===== src/rtl/dct_pkg.sv =====
// Shared types and helpers for the streaming 4-point integer DCT.
// The saturation helper is only referenced when DCT_CLIP_EN is defined.
package dct_pkg;

  typedef enum logic [1:0] {
    COLLECT = 2'd0,
    COMPUTE = 2'd1,
    EMIT    = 2'd2
  } state_t;

  typedef enum logic {
    DCT_FWD = 1'b0,
    DCT_INV = 1'b1
  } mode_t;

  localparam int N_PTS = 4;

  // Clamp a value into the signed range of a dw-bit word
  function automatic logic signed [31:0] sat_fn(input logic signed [31:0] v, input int dw);
    logic signed [31:0] hi;
    logic signed [31:0] lo;
    hi = (32'sd1 <<< (dw - 1)) - 32'sd1;
    lo = -(32'sd1 <<< (dw - 1));
    if (v > hi) begin
      sat_fn = hi;
    end else if (v < lo) begin
      sat_fn = lo;
    end else begin
      sat_fn = v;
    end
  endfunction

endpackage


===== src/rtl/dct4_core.sv =====
// Combinational 4-point forward/inverse integer butterfly.
// With DCT_CLIP_EN defined, inverse results saturate to the input sample range.
module dct4_core
  import dct_pkg::*;
#(
  parameter int DATA_W = 8,
  parameter int OUT_W  = DATA_W + 3
) (
  input  logic signed [DATA_W-1:0] x_i [N_PTS],
  input  mode_t                    mode_i,
  output logic signed [OUT_W-1:0]  y_o [N_PTS]
);

  logic signed [OUT_W-1:0] xe_s [N_PTS];
  logic signed [OUT_W-1:0] s0_s, s1_s, d0_s, d1_s;
  logic signed [OUT_W-1:0] e0_s, e1_s, e2_s, e3_s;

`ifdef DCT_CLIP_EN
  function automatic logic signed [OUT_W-1:0] clip_f(input logic signed [OUT_W-1:0] v);
    clip_f = OUT_W'(sat_fn(32'(v), DATA_W));
  endfunction
`endif

  // Butterfly stages for both directions, then select by mode
  always_comb begin
    for (int i = 0; i < N_PTS; i++) begin
      xe_s[i] = OUT_W'(x_i[i]);
    end
    s0_s = xe_s[0] + xe_s[3];
    s1_s = xe_s[1] + xe_s[2];
    d0_s = xe_s[0] - xe_s[3];
    d1_s = xe_s[1] - xe_s[2];
    e0_s = xe_s[0] + xe_s[2];
    e1_s = xe_s[0] - xe_s[2];
    e2_s = (xe_s[1] >>> 1'b1) - xe_s[3];
    e3_s = xe_s[1] + (xe_s[3] >>> 1'b1);
    case (mode_i)
      DCT_FWD: begin
        y_o[0] = s0_s + s1_s;
        y_o[1] = (d0_s <<< 1'b1) + d1_s;
        y_o[2] = s0_s - s1_s;
        y_o[3] = d0_s - (d1_s <<< 1'b1);
      end
      DCT_INV: begin
`ifdef DCT_CLIP_EN
        y_o[0] = clip_f(e0_s + e3_s);
        y_o[1] = clip_f(e1_s + e2_s);
        y_o[2] = clip_f(e1_s - e2_s);
        y_o[3] = clip_f(e0_s - e3_s);
`else
        y_o[0] = e0_s + e3_s;
        y_o[1] = e1_s + e2_s;
        y_o[2] = e1_s - e2_s;
        y_o[3] = e0_s - e3_s;
`endif
      end
      default: begin
        for (int i = 0; i < N_PTS; i++) begin
          y_o[i] = '0;
        end
      end
    endcase
  end

endmodule


===== src/rtl/dct4_stream.sv =====
// Handshaked 4-point DCT: collect 4 samples, compute for one cycle, emit 4 results.
// Optional DCT_CLIP_EN saturates inverse results (see dct4_core).
module dct4_stream
  import dct_pkg::*;
#(
  parameter int DATA_W = 8,
  parameter int OUT_W  = DATA_W + 3,
  parameter int CNT_W  = 16
) (
  input  logic                     clk_i,
  input  logic                     rst_i,
  input  logic                     in_valid_i,
  output logic                     in_ready_o,
  input  logic signed [DATA_W-1:0] dt_i,
  input  logic                     mode_i,
  output logic                     out_valid_o,
  input  logic                     out_ready_i,
  output logic signed [OUT_W-1:0]  dt_o,
  output logic [1:0]               out_idx_o,
  output logic                     out_last_o,
  output logic [CNT_W-1:0]         blk_cnt_o
);

  state_t                  state_r, state_nxt_s;
  logic [1:0]              in_idx_r;
  logic signed [DATA_W-1:0] x_r [N_PTS];
  mode_t                   mode_r;
  logic signed [OUT_W-1:0] y_s [N_PTS];
  logic signed [OUT_W-1:0] y_r [N_PTS];
  logic                    in_ready_r, out_valid_r, last_r;
  logic signed [OUT_W-1:0] dt_r;
  logic [1:0]              out_idx_r;
  logic [CNT_W-1:0]        blk_cnt_r;
  logic                    in_hs_s, out_hs_s;

  assign in_hs_s  = in_valid_i && in_ready_r;
  assign out_hs_s = out_ready_i && out_valid_r;

  dct4_core #(
    .DATA_W (DATA_W),
    .OUT_W  (OUT_W)
  ) u_core (
    .x_i    (x_r),
    .mode_i (mode_r),
    .y_o    (y_s)
  );

  // Next-state logic
  always_comb begin
    state_nxt_s = state_r;
    case (state_r)
      COLLECT: begin
        if (in_hs_s && (in_idx_r == 2'd3)) begin
          state_nxt_s = COMPUTE;
        end else begin
          state_nxt_s = state_r;
        end
      end
      COMPUTE: state_nxt_s = EMIT;
      EMIT: begin
        if (out_hs_s && (out_idx_r == 2'd3)) begin
          state_nxt_s = COLLECT;
        end else begin
          state_nxt_s = state_r;
        end
      end
      default: state_nxt_s = COLLECT;
    endcase
  end

  // State register
  always_ff @(posedge clk_i) begin
    if (rst_i) begin
      state_r <= COLLECT;
    end else begin
      state_r <= state_nxt_s;
    end
  end

  // Sample buffer, result registers and registered stream outputs
  always_ff @(posedge clk_i) begin
    if (rst_i) begin
      for (int i = 0; i < N_PTS; i++) begin
        x_r[i] <= '0;
        y_r[i] <= '0;
      end
      in_idx_r    <= 2'd0;
      mode_r      <= DCT_FWD;
      in_ready_r  <= 1'b1;
      out_valid_r <= 1'b0;
      dt_r        <= '0;
      out_idx_r   <= 2'd0;
      last_r      <= 1'b0;
      blk_cnt_r   <= '0;
    end else begin
      case (state_r)
        COLLECT: begin
          if (in_hs_s) begin
            x_r[in_idx_r] <= dt_i;
            in_idx_r      <= in_idx_r + 2'd1;
            if (in_idx_r == 2'd0) begin
              mode_r <= mode_t'(mode_i);
            end
            if (in_idx_r == 2'd3) begin
              in_ready_r <= 1'b0;
            end
          end
        end
        COMPUTE: begin
          y_r         <= y_s;
          dt_r        <= y_s[0];
          out_idx_r   <= 2'd0;
          last_r      <= 1'b0;
          out_valid_r <= 1'b1;
        end
        EMIT: begin
          if (out_hs_s) begin
            if (out_idx_r == 2'd3) begin
              out_valid_r <= 1'b0;
              in_ready_r  <= 1'b1;
              last_r      <= 1'b0;
              out_idx_r   <= 2'd0;
              dt_r        <= '0;
              blk_cnt_r   <= blk_cnt_r + CNT_W'(1'b1);
            end else begin
              out_idx_r <= out_idx_r + 2'd1;
              dt_r      <= y_r[out_idx_r + 2'd1];
              last_r    <= (out_idx_r == 2'd2);
            end
          end
        end
        default: begin
          in_ready_r  <= 1'b1;
          out_valid_r <= 1'b0;
        end
      endcase
    end
  end

  assign in_ready_o  = in_ready_r;
  assign out_valid_o = out_valid_r;
  assign dt_o        = dt_r;
  assign out_idx_o   = out_idx_r;
  assign out_last_o  = last_r;
  assign blk_cnt_o   = blk_cnt_r;

endmodule


===== config.mk =====
export PLATFORM = asap7
export DESIGN_NAME = dct4_stream
export DESIGN_NICKNAME = d
export VERILOG_FILES = /design/src/rtl/dct_pkg.sv /design/src/rtl/dct4_core.sv /design/src/rtl/dct4_stream.sv
export SDC_FILE = /design/constraint.sdc
export NUM_CORES = 1
export LEC_CHECK = 0
export BUFFER_PORTS_ARGS = -buffer_cell BUFx2_ASAP7_75t_R
export CAP_MARGIN = 20
export CORE_MARGIN = 1.2
export CORE_UTILIZATION = 60
export CORNER = WC
export CTS_BUF_LIST = BUFx16f_ASAP7_75t_R
export CTS_CLUSTER_DIAMETER = 10
export CTS_CLUSTER_SIZE = 40
export DETAILED_ROUTE_END_ITERATION = 7
export PLACE_DENSITY = 0.86
export SYNTH_ARGS = -nofsm -noshare
export SYNTH_HDL_FRONTEND = slang
export SYNTH_SLANG_ARGS = --single-unit

===== constraint.sdc =====
# times in ps, capacitances in fF
create_clock -name clk_i -period 2680 [get_ports clk_i]
set_clock_uncertainty 10 [all_clocks]
set_input_delay 670 -clock clk_i [delete_from_list [all_inputs] [get_ports clk_i]]
set_output_delay 670 -clock clk_i [all_outputs]
set_load 2 [all_outputs]

==> flow_metrics.py, run 1 <==
metrics = {
    "floorplan": {
        "num_rows": 57,
        "die_area_sq_um": 326,
        "core_region_area_sq_um": 239,
        "start_util_pct": 61.3,
        "die_w_microns": 18.0,
        "io_pins": 45,
        "die_h_microns": 18.0,
    },
    "power": {
        "p_per_area_nw_per_um2": 977,
        "p_leak_nw": 1900,
        "irDropWorstVdd_v": 0.000453,
        "finalPower_w": 0.000146,
    },
    "sta": {
        "max_slew.worst_pin.slew_ps": 275,
        "finalCriticalPeriod_ps": 1214,
        "setup_tns_ps": 0,
        "drv_slew": 0,
        "relSlewSlack_pct": 13.9,
        "hold_viol": 0,
        "fin_crit_sh_pct": 45.3,
        "timing.fmax_ghz": 0.824,
        "rsz0062_at_grt": "false",
        "setup-violations-final": 0,
    },
    "setup_path": {
        "critPathKind": "primary input to flip-flop",
        "cp.arrival_ps": 1253,
        "critPathLaunch": "out_ready_i",
        "cp.required_ps": 2719,
        "worstSetupStartpointType": "primary input",
        "endpoint_kind": "flip-flop",
        "worst_r2r_startpoint": "x_r[25]",
        "ff2ff_setup_slack_ps": 1574,
        "cp_max_fo": 9,
    },
    "yosys": {
        "synthFlopType": "DFFHQNx1",
        "async_flop_share_pct": 0,
        "synth_area_sq_um": 147,
        "ys_seq_area_share_pct": 20.1,
        "synth-seq-cells": 101,
        "yosys_warnings": 1,
        "avgSynthCellArea_sq_um": 0.121,
        "netlist_instances": 1212,
        "synth_nets": 1284,
        "synth_cell_type_count": 44,
    },
    "final_layout": {
        "drive_above_1_share_pct": 38.8,
        "insertedDiodeCount": 0,
        "layout.nets": 1228,
        "area_growth_pct": 2.06,
    },
    "routing": {
        "first_pass_iters": 4,
        "drcViolationCount": 0,
        "avgRoutedWirePerCell_microns": 2.29,
        "ant_nets": 0,
        "drt_wl_total_microns": 2920,
        "vias_per_cell": 8.11,
        "drt-initial-drc-count": 314,
        "vias": 10300,
    },
    "global_routing": {
        "grt_pass1_wl_microns": 4610,
        "first_global_vias": 9070,
        "gr-usage-all-layers_pct": 10.8,
        "grt-ovfl-total": 0,
        "grt_max_degree": 39,
    },
    "placement": {
        "io_buffer_count": 44,
        "place_hpwl_microns": 2220,
        "gp_congestion": 0.604,
    },
    "clocking": {
        "cts_max_level": 3,
        "cts_buffers": 9,
        "clk_pin_slew_ps": 20,
        "clock_latency_ps": 71,
        "cts_tree": "done",
        "cts-root-buf": "BUFx16f",
        "cts_setup_buffers": 0,
        "cts.sinks": 101,
        "clockBufferDepth": 2,
        "cts_hold_buf": 0,
        "postCtsResizedCells": 0,
    },
    "worst_hold_path": {
        "hp-start": "y_r[17]",
        "hold_class": "flip-flop to flip-flop",
    },
    "flow_run": {
        "drv_cap": 0,
    },
    "status": {
        "outcome": "complete, no violations",
    },
}
## where the power goes
group / switching, W / internal (W) / leakage [nW] / total [W]
logic: 0.0000327 / 0.0000342 / 1560 / 0.0000685
registers: 0.00000324 / 0.0000369 / 259 / 0.0000404
clock network: 0.0000174 / 0.0000201 / 82.2 / 0.0000375
total: 0.0000533 / 0.0000912 / 1900 / 0.000146
## per-layer routing
| metal | track usage (%) | share of wire [%] | wire (microns) | up-vias |
|---|---|---|---|---|
| M7 | 0 | 0 | 0 | - |
| M6 | 0 | 0 | 0 | 0 |
| M5 | 1.60 | 1.3 | 37 | 0 |
| M4 | 2.22 | 12 | 342 | 38 |
| M3 | 21.8 | 50 | 1460 | 673 |
| M2 | 26.7 | 37 | 1080 | 5851 |
| M1 | - | - | - | 3777 |
## cells in the mapped netlist, types with 2 or more instances
cell | number | area, sq um
AOI22x1 | 3 | 0.437
XNOR2x2 | 65 | 10.4
AOI211x1 | 18 | 3.15
OR2x2 | 29 | 2.54
OA222x2 | 2 | 0.350
AO221x1 | 21 | 3.06
AND2x2 | 41 | 3.59
AND4x1 | 8 | 0.816
OAI21x1 | 18 | 2.10
AO32x1 | 4 | 0.467
NAND2x1 | 121 | 10.6
OAI22x1 | 2 | 0.292
AO211x2 | 4 | 0.933
AO21x1 | 44 | 3.85
OA22x2 | 4 | 0.583
BUFx2 | 119 | 8.68
MAJx2 | 82 | 10.8
OR3x1 | 36 | 3.15
XOR2x2 | 40 | 6.42
OR5x1 | 3 | 0.350
NOR2x1 | 26 | 2.27
NOR3x1 | 5 | 0.802
OA211x2 | 76 | 8.86
FAx1 | 59 | 12.0
AOI221x1 | 4 | 0.816
INVx1 | 172 | 7.52
OA21x2 | 18 | 1.84
OA31x2 | 6 | 1.31
AOI21x1 | 14 | 1.63
AND3x1 | 29 | 2.54
OR4x1 | 10 | 1.02
DFFHQNx1 | 101 | 29.5
NAND3x1 | 2 | 0.321
AO22x1 | 13 | 1.71
AO31x2 | 3 | 0.700
OA221x2 | 2 | 0.467
## layout by cell type, fill, tap and decap left out, drive strengths merged, types with 3 or more instances in the layout
| master | n |
|---|---|
| INV | 177 |
| NAND2 | 121 |
| DFFHQN | 101 |
| MAJ | 82 |
| OA211 | 76 |
| XNOR2 | 66 |
| BUF | 63 |
| FA | 59 |
| AO21 | 44 |
| AND2 | 42 |
| XOR2 | 40 |
| OR3 | 36 |
| OR2 | 29 |
| AND3 | 29 |
| NOR2 | 26 |
| AO221 | 21 |
| OA21 | 18 |
| OAI21 | 18 |
| AOI211 | 18 |
| AOI21 | 14 |
| AO22 | 13 |
| OR4 | 10 |
| AND4 | 8 |
| OA31 | 6 |
| NOR3 | 5 |
| AO211 | 4 |
| OA22 | 4 |
| AOI221 | 4 |
| AO32 | 4 |
| CKINVDC | 4 |
| AO31 | 3 |
| AOI22 | 3 |
| OR5 | 3 |
## worst paths after layout
check,to,depth (start not counted)
worst max-delay path,blk_cnt_o[15],10
worst min-delay path,y_r[17],1
worst max register to register,y_r[9],17
worst min register to register,y_r[17],1
## worst max-delay path: stages
cell and delay, ps:
BUFx2 22, INVx1 14, OR4x1 96, OR5x1 106, OR5x1 89, OR5x1 95
OR3x1 62, OR2x2 45, XNOR2x1 20, AND2x4 30
## cell families (layout without fill, tap and decap cells)
logic type,after synthesis,count (layout),share of synthesized area [%]
and+or+nand+nor,311,311,19.2
buffers and inverters,295,244,11.3
AOI/OAI and AO/OA,258,258,22.4
adders and majority gates,141,141,15.5
xor gates and xnor gates,106,106,11.6
DFF,101,101,20.1
## metrics by stage
stage | area (sq um) | hold slack [ps] | cells | utilization, % | setup slack [ps]
2_1_floorplan | 147 | 71.1 | 1212 | - | 1447
3_3_place_gp | 145 | 75.3 | 1259 | 60.7 | 1402
3_5_place_dp | 145 | 75.6 | 1259 | 60.7 | 1395
4_1_cts | 150 | 76.3 | 1275 | 62.6 | 1473
5_1_grt | 150 | 78.6 | 1275 | 62.6 | 1455
6_report | 150 | 75.8 | 1275 | 62.6 | 1466
## flip-flops by register name, indices dropped and copies added (netlist names)
register and cells:
blk_cnt_o 16, dt_o 11, in_idx_r 2, in_ready_o 1
mode_r 1, out_idx_o 2, out_last_o 1, out_valid_o 1
state_r 2, x_r 32, y_r 32
## final cells by class
type	instances	area, sq um
clock buffers	9	2.89
clock inverters	7	1.74
fillers	1156	89.5
inverters	174	7.68
multi-input cells	816	101
flip-flops and latches	101	29.5
well taps	114	3.32
repair buffers	54	3.94
Note: power is estimated with default switching activity, not from simulation.
==> run 2, diff against run 1 <==
Settings changed: CORE_UTILIZATION 60 to 57.
Clock period 2680 ps to 1065 ps, I/O delays scaled along.
==> run 2 against run 1 <==
Against the previous run: routed wire length fell by 0.41%; die area increased by 4.6%; clock power grew to 2.6 times the previous value; non-clock buffer count rose by 15; sequential share of layout area shrank 0.18 points; clock-buffer cell count rose by 1; register-to-register slack worse by 1500 ps; worst hold slack worse by 0.20 ps; sequential power up 150%.
==> flow_metrics.py, run 2 (synthesized netlist as in run 1, its figures left out) <==
metrics = {
    "status": {
        "outcome": "complete, no violations",
    },
    "setup_path": {
        "worstSetupStartpointType": "flip-flop",
        "cp.required_ps": 1103,
        "ff2ff_setup_slack_ps": 40,
        "critPathMostFrequentCell": "FAx1",
        "critPathMaxStageDelay_ps": 147,
        "rr_worst_depth": 17,
        "critPathKind": "flip-flop to flip-flop",
        "cpMaxStageDelayCell": "DFFHQNx1",
        "cp_max_fo": 11,
        "cp.arrival_ps": 1064,
        "worst_r2r_startpoint": "x_r[17]",
        "r2r-end": "dt_o[8]",
        "endpoint_kind": "flip-flop",
        "path_cells": "INVx1 > FAx1 > FAx1 > INVx1 > FAx1 > FAx1 > INVx1 > MAJx2 > MAJx2 > MAJx2 > MAJx2 > FAx1 > AND2x2 > AO21x1 > AO21x1 > AO221x1 > INVx1",
    },
    "global_routing": {
        "gr-usage-all-layers_pct": 10.3,
        "grt_max_degree": 40,
        "grt-ovfl-total": 0,
        "first_global_vias": 9084,
        "grt_pass1_wl_microns": 4620,
    },
    "routing": {
        "vias_per_cell": 7.94,
        "ant_nets": 0,
        "drt-initial-drc-count": 344,
        "drcViolationCount": 0,
        "avgRoutedWirePerCell_microns": 2.25,
        "first_pass_iters": 4,
        "vias": 10300,
        "drt_wl_total_microns": 2910,
    },
    "final_layout": {
        "final_util_pct": 60.4,
        "insertedDiodeCount": 0,
        "final_cell_mix": "INVx1, NAND2x1, DFFHQNx1",
        "drive_above_1_share_pct": 39.5,
        "area_growth_pct": 2.99,
        "layout_commonest_cell": "INVx1",
        "layout.nets": 1243,
    },
    "sta": {
        "layout_setup_ws_ps": 39.5,
        "relSlewSlack_pct": 14.9,
        "timing.fmax_ghz": 0.975,
        "drv_slew": 0,
        "fin_crit_sh_pct": 96.3,
        "hold_slack_ps": 75.6,
        "hold_viol": 0,
        "finalCriticalPeriod_ps": 1025,
        "rsz0062_at_grt": "false",
        "setup-violations-final": 0,
        "max_slew.worst_pin.slew_ps": 272,
        "setup_tns_ps": 0,
    },
    "clocking": {
        "cts_tree": "done",
        "clock_latency_ps": 71,
        "clockBufferDepth": 2,
        "cts_setup_buffers": 0,
        "postCtsResizedCells": 0,
        "clk_pin_slew_ps": 22,
        "cts.sinks": 101,
        "cts_buffers": 9,
        "cts_max_level": 3,
        "cts-root-buf": "BUFx16f",
        "cts_hold_buf": 0,
    },
    "power": {
        "p_seq_share_pct": 27.0,
        "net-switching-power_w": 0.000133,
        "clkPwrFrac_pct": 26.2,
        "p_leak_nw": 1930,
        "irDropWorstVdd_v": 0.00127,
        "combPwrFrac_pct": 46.8,
        "p_int_w": 0.000234,
        "power_switching_share_pct": 36.0,
        "p_per_area_nw_per_um2": 2440,
    },
    "placement": {
        "pre_cts_ws_ps": 55.3,
        "place_hpwl_microns": 2280,
        "io_buffer_count": 44,
        "gp_congestion": 0.630,
    },
    "floorplan": {
        "die_area_sq_um": 340,
        "die_w_microns": 18.5,
        "num_rows": 58,
        "io_pins": 45,
        "die_h_microns": 18.5,
        "start_util_pct": 58.7,
        "core_region_area_sq_um": 250,
    },
    "worst_hold_path": {
        "hold_path_end": "y_r[4]",
        "min_path_cells": 1,
        "hold_class": "flip-flop to flip-flop",
        "hp-start": "y_r[4]",
    },
    "flow_run": {
        "drv_cap": 0,
    },
}
-- run 2: cell types whose count changed in the layout (fill, tap and decap cells not counted) --
cell and delta:
BUFx16f +1, BUFx2 +13, CKINVDCx10 -1, BUFx3 +2, CKINVDCx6p67 +1, INVx6 -2
INVx5 +1
-- run 2: per-stage QoR --
stage                     instances  power [W]  cell area [sq um]
after detailed placement       1276   0.000273                146
after CTS                      1292   0.000368                151
after floorplan                1212   0.000260                147
final                          1292   0.000369                151
after global routing           1292   0.000379                151
after global placement         1276   0.000271                146
-- run 2: critical path: cells and delay by family, from the launching register on --
family | cells | cell delay (ps)
simple gates | 1 | 45
flops | 1 | 147
compound gates | 3 | 110
buf+inv | 4 | 164
fa+ha+maj | 9 | 523
-- run 2: layout make-up --
class                           count  area, sq um
Clock buffer                       10         3.21
Fill cell                        1147         99.1
Sequential cell                   101         29.5
Clock inverter                      6         1.60
Tap cell                          116         3.38
Inverter                          174         7.68
Timing Repair Buffer               69         5.06
Multi-Input combinational cell    816          101
-- run 2: per-layer routing --
metal  part of all wire [%]  global-route usage (%)  routed length (microns)
M6                        0                       0                        0
M7                        0                       0                        0
M2                       38                    25.9                     1100
M5                      1.5                    1.53                       43
M4                       11                    1.83                      324
M3                       50                    20.5                     1440
-- run 2: power groups by stage --
| stage | Clock [W] | Sequential [W] | Combinational [W] |
|---|---|---|---|
| floorplan | 0 | 0.0000984 | 0.000161 |
| global placement | 0 | 0.000102 | 0.000169 |
| detailed placement | 0 | 0.000102 | 0.000171 |
| CTS | 0.0000968 | 0.0000997 | 0.000171 |
| global route | 0.0000994 | 0.000100 | 0.000179 |
| finish | 0.0000966 | 0.0000997 | 0.000172 |
-- run 2: worst max path at each step --
stage,start,depth (start not counted),slack [ps],endpoint
after global routing,x_r[17],17,6,dt_o[8]
final,x_r[17],17,40,dt_o[8]
after CTS,x_r[1],16,50,y_r[9]
after floorplan,x_r[25],18,76,y_r[9]
after detailed placement,x_r[17],17,55,dt_o[8]
after global placement,x_r[17],17,71,dt_o[8]
==> run 3, diff against run 2 <==
Settings changed: CELL_PAD_IN_SITES_DETAIL_PLACEMENT set to 1, CELL_PAD_IN_SITES_GLOBAL_PLACEMENT set to 1, CORE_UTILIZATION 57 to 45, PLACE_DENSITY 0.86 to 0.85.
==> run 3 against run 2 <==
Against the previous run: cell area fell by 0.19%; total power down 1.9%; routed wire length rose by 10%; sequential share of layout area barely moved; highest routed layer unchanged; first-iteration DRC count is 35% lower; non-clock buffer count is 3 higher; sequential power is essentially flat; final cell count is 1.4% higher; register-to-register slack improved by 16 ps; critical endpoint is now y_r[9]; sequential cell count is the same; combinational power barely moved; utilization shrank 13 points.
==> flow_metrics.py, run 3 (synthesized netlist as in run 1, its figures left out) <==
metrics = {
    "worst_hold_path": {
        "hold_path_end": "y_r[4]",
        "hold_class": "flip-flop to flip-flop",
        "hp-start": "y_r[4]",
        "min_path_cells": 1,
    },
    "setup_path": {
        "cp_max_fo": 5,
        "cpMaxStageDelayCell": "FAx1",
        "path_cells": "INVx1 > FAx1 > FAx1 > INVx1 > FAx1 > INVx1 > FAx1 > INVx1 > MAJx2 > MAJx2 > MAJx2 > MAJx2 > FAx1 > NAND2x1 > OA211x2 > AOI211x1",
        "critPathKind": "flip-flop to flip-flop",
        "worst_r2r_startpoint": "x_r[9]",
        "cp.arrival_ps": 1040,
        "r2r-end": "y_r[9]",
        "cp.required_ps": 1095,
        "rr_worst_depth": 16,
        "endpoint_kind": "flip-flop",
        "ff2ff_setup_slack_ps": 55,
        "worstSetupStartpointType": "flip-flop",
        "critPathMaxStageDelay_ps": 195,
        "critPathLaunch": "x_r[9]",
        "critPathMostFrequentCell": "FAx1",
    },
    "routing": {
        "first_pass_iters": 4,
        "vias": 10300,
        "routed-wl-m3_microns": 1580,
        "wl_m2_microns": 1300,
        "vias_per_cell": 7.88,
        "drt_wl_total_microns": 3210,
        "drt-initial-drc-count": 223,
        "wl_m4_microns": 273,
        "ant_nets": 0,
        "drcViolationCount": 0,
        "highest_layer": "M5",
        "avgRoutedWirePerCell_microns": 2.45,
    },
    "global_routing": {
        "grt_max_degree": 40,
        "gr-usage-all-layers_pct": 9.37,
        "first_global_vias": 9496,
        "grt-ovfl-total": 0,
        "grt_pass1_wl_microns": 5010,
    },
    "power": {
        "irDropWorstVdd_v": 0.00121,
        "power_switching_share_pct": 35.3,
        "finalPower_w": 0.000362,
        "p_per_area_nw_per_um2": 2400,
        "p_leak_nw": 1930,
        "net-switching-power_w": 0.000128,
        "clkPwrFrac_pct": 24.4,
        "combPwrFrac_pct": 47.9,
        "p_int_w": 0.000232,
        "p_seq_share_pct": 27.8,
    },
    "clocking": {
        "clock_latency_ps": 70,
        "postCtsResizedCells": 0,
        "cts_max_level": 3,
        "cts_hold_buf": 0,
        "clk_pin_slew_ps": 20,
        "cts.sinks": 101,
        "clockBufferDepth": 2,
        "cts-root-buf": "BUFx16f",
        "cts_tree": "done",
        "cts_buffers": 9,
        "cts_setup_buffers": 0,
    },
    "floorplan": {
        "num_rows": 66,
        "core_region_area_sq_um": 320,
        "start_util_pct": 45.8,
        "die_h_microns": 20.5,
        "io_pins": 45,
        "die_area_sq_um": 419,
        "die_w_microns": 20.5,
    },
    "flow_run": {
        "drv_cap": 0,
    },
    "placement": {
        "io_buffer_count": 44,
        "place_hpwl_microns": 2540,
        "dp.cells": 1295,
        "gp_congestion": 0.605,
        "placed_area_sq_um": 147,
    },
    "sta": {
        "finalCriticalPeriod_ps": 1010,
        "hold_viol": 0,
        "max_slew.worst_pin.slew_ps": 248,
        "rsz0062_at_grt": "false",
        "relSlewSlack_pct": 22.4,
        "timing.fmax_ghz": 0.990,
        "setup-violations-final": 0,
        "setup_tns_ps": 0,
        "fin_crit_sh_pct": 94.8,
        "drv_slew": 0,
    },
    "status": {
        "outcome": "complete, no violations",
    },
    "final_layout": {
        "final_cell_mix": "INVx1, NAND2x1, DFFHQNx1",
        "final_util_pct": 47.1,
        "layout_commonest_cell": "INVx1",
        "drive_above_1_share_pct": 39.6,
        "area_growth_pct": 2.79,
        "insertedDiodeCount": 0,
        "fin_area_sq_um": 151,
        "fin_cells": 1310,
        "layout.nets": 1246,
    },
}
-- run 3: layout make-up --
| type | count | area (sq um) |
|---|---|---|
| tap | 132 | 3.85 |
| clock buffer | 10 | 3.21 |
| multi-input combinational | 816 | 101 |
| inverter | 174 | 7.68 |
| timing repair buffer | 72 | 5.34 |
| sequential | 101 | 29.5 |
| clock inverter | 5 | 0.569 |
| fill | 2096 | 170 |
-- run 3: critical path: cells and delay by family, from the launching register on --
family / cells / cell delay, ps
adders and majority gates: 9 / 603
DFF: 1 / 101
and+or+nand+nor: 1 / 24
AOI/OAI and AO/OA: 2 / 84
buffers and inverters: 4 / 156
-- run 3: how the worst max path moves through the flow --
stage,end,slack (ps),cells after the start
after floorplan,y_r[9],76,18
after global placement,y_r[9],73,16
after detailed placement,y_r[9],64,16
after CTS,y_r[9],57,16
after global routing,y_r[9],14,16
final,y_r[9],55,16
-- run 3: power groups by stage --
| stage | combinational, W | clock (W) | sequential (W) |
|---|---|---|---|
| after floorplan | 0.000161 | 0 | 0.0000984 |
| after global placement | 0.000170 | 0 | 0.000103 |
| after detailed placement | 0.000172 | 0 | 0.000103 |
| after CTS | 0.000173 | 0.0000889 | 0.000100 |
| after global routing | 0.000181 | 0.0000913 | 0.000101 |
| final | 0.000173 | 0.0000881 | 0.000100 |
-- run 3: per-layer routing --
| layer | track usage, % | up-vias |
|---|---|---|
| M1 | - | 3812 |
| M2 | 23.1 | 5914 |
| M3 | 19.0 | 552 |
| M4 | 1.64 | 45 |
| M5 | 1.53 | 0 |
| M6 | 0 | 0 |
| M7 | 0 | - |
-- run 3: per-stage QoR --
step,setup WS [ps],hold slack (ps)
floorplan,76.4,71.1
detailed placement,63.5,75.7
global placement,73.2,75.0
global route,14.4,81.2
finish,55.2,75.8
CTS,57.3,76.6
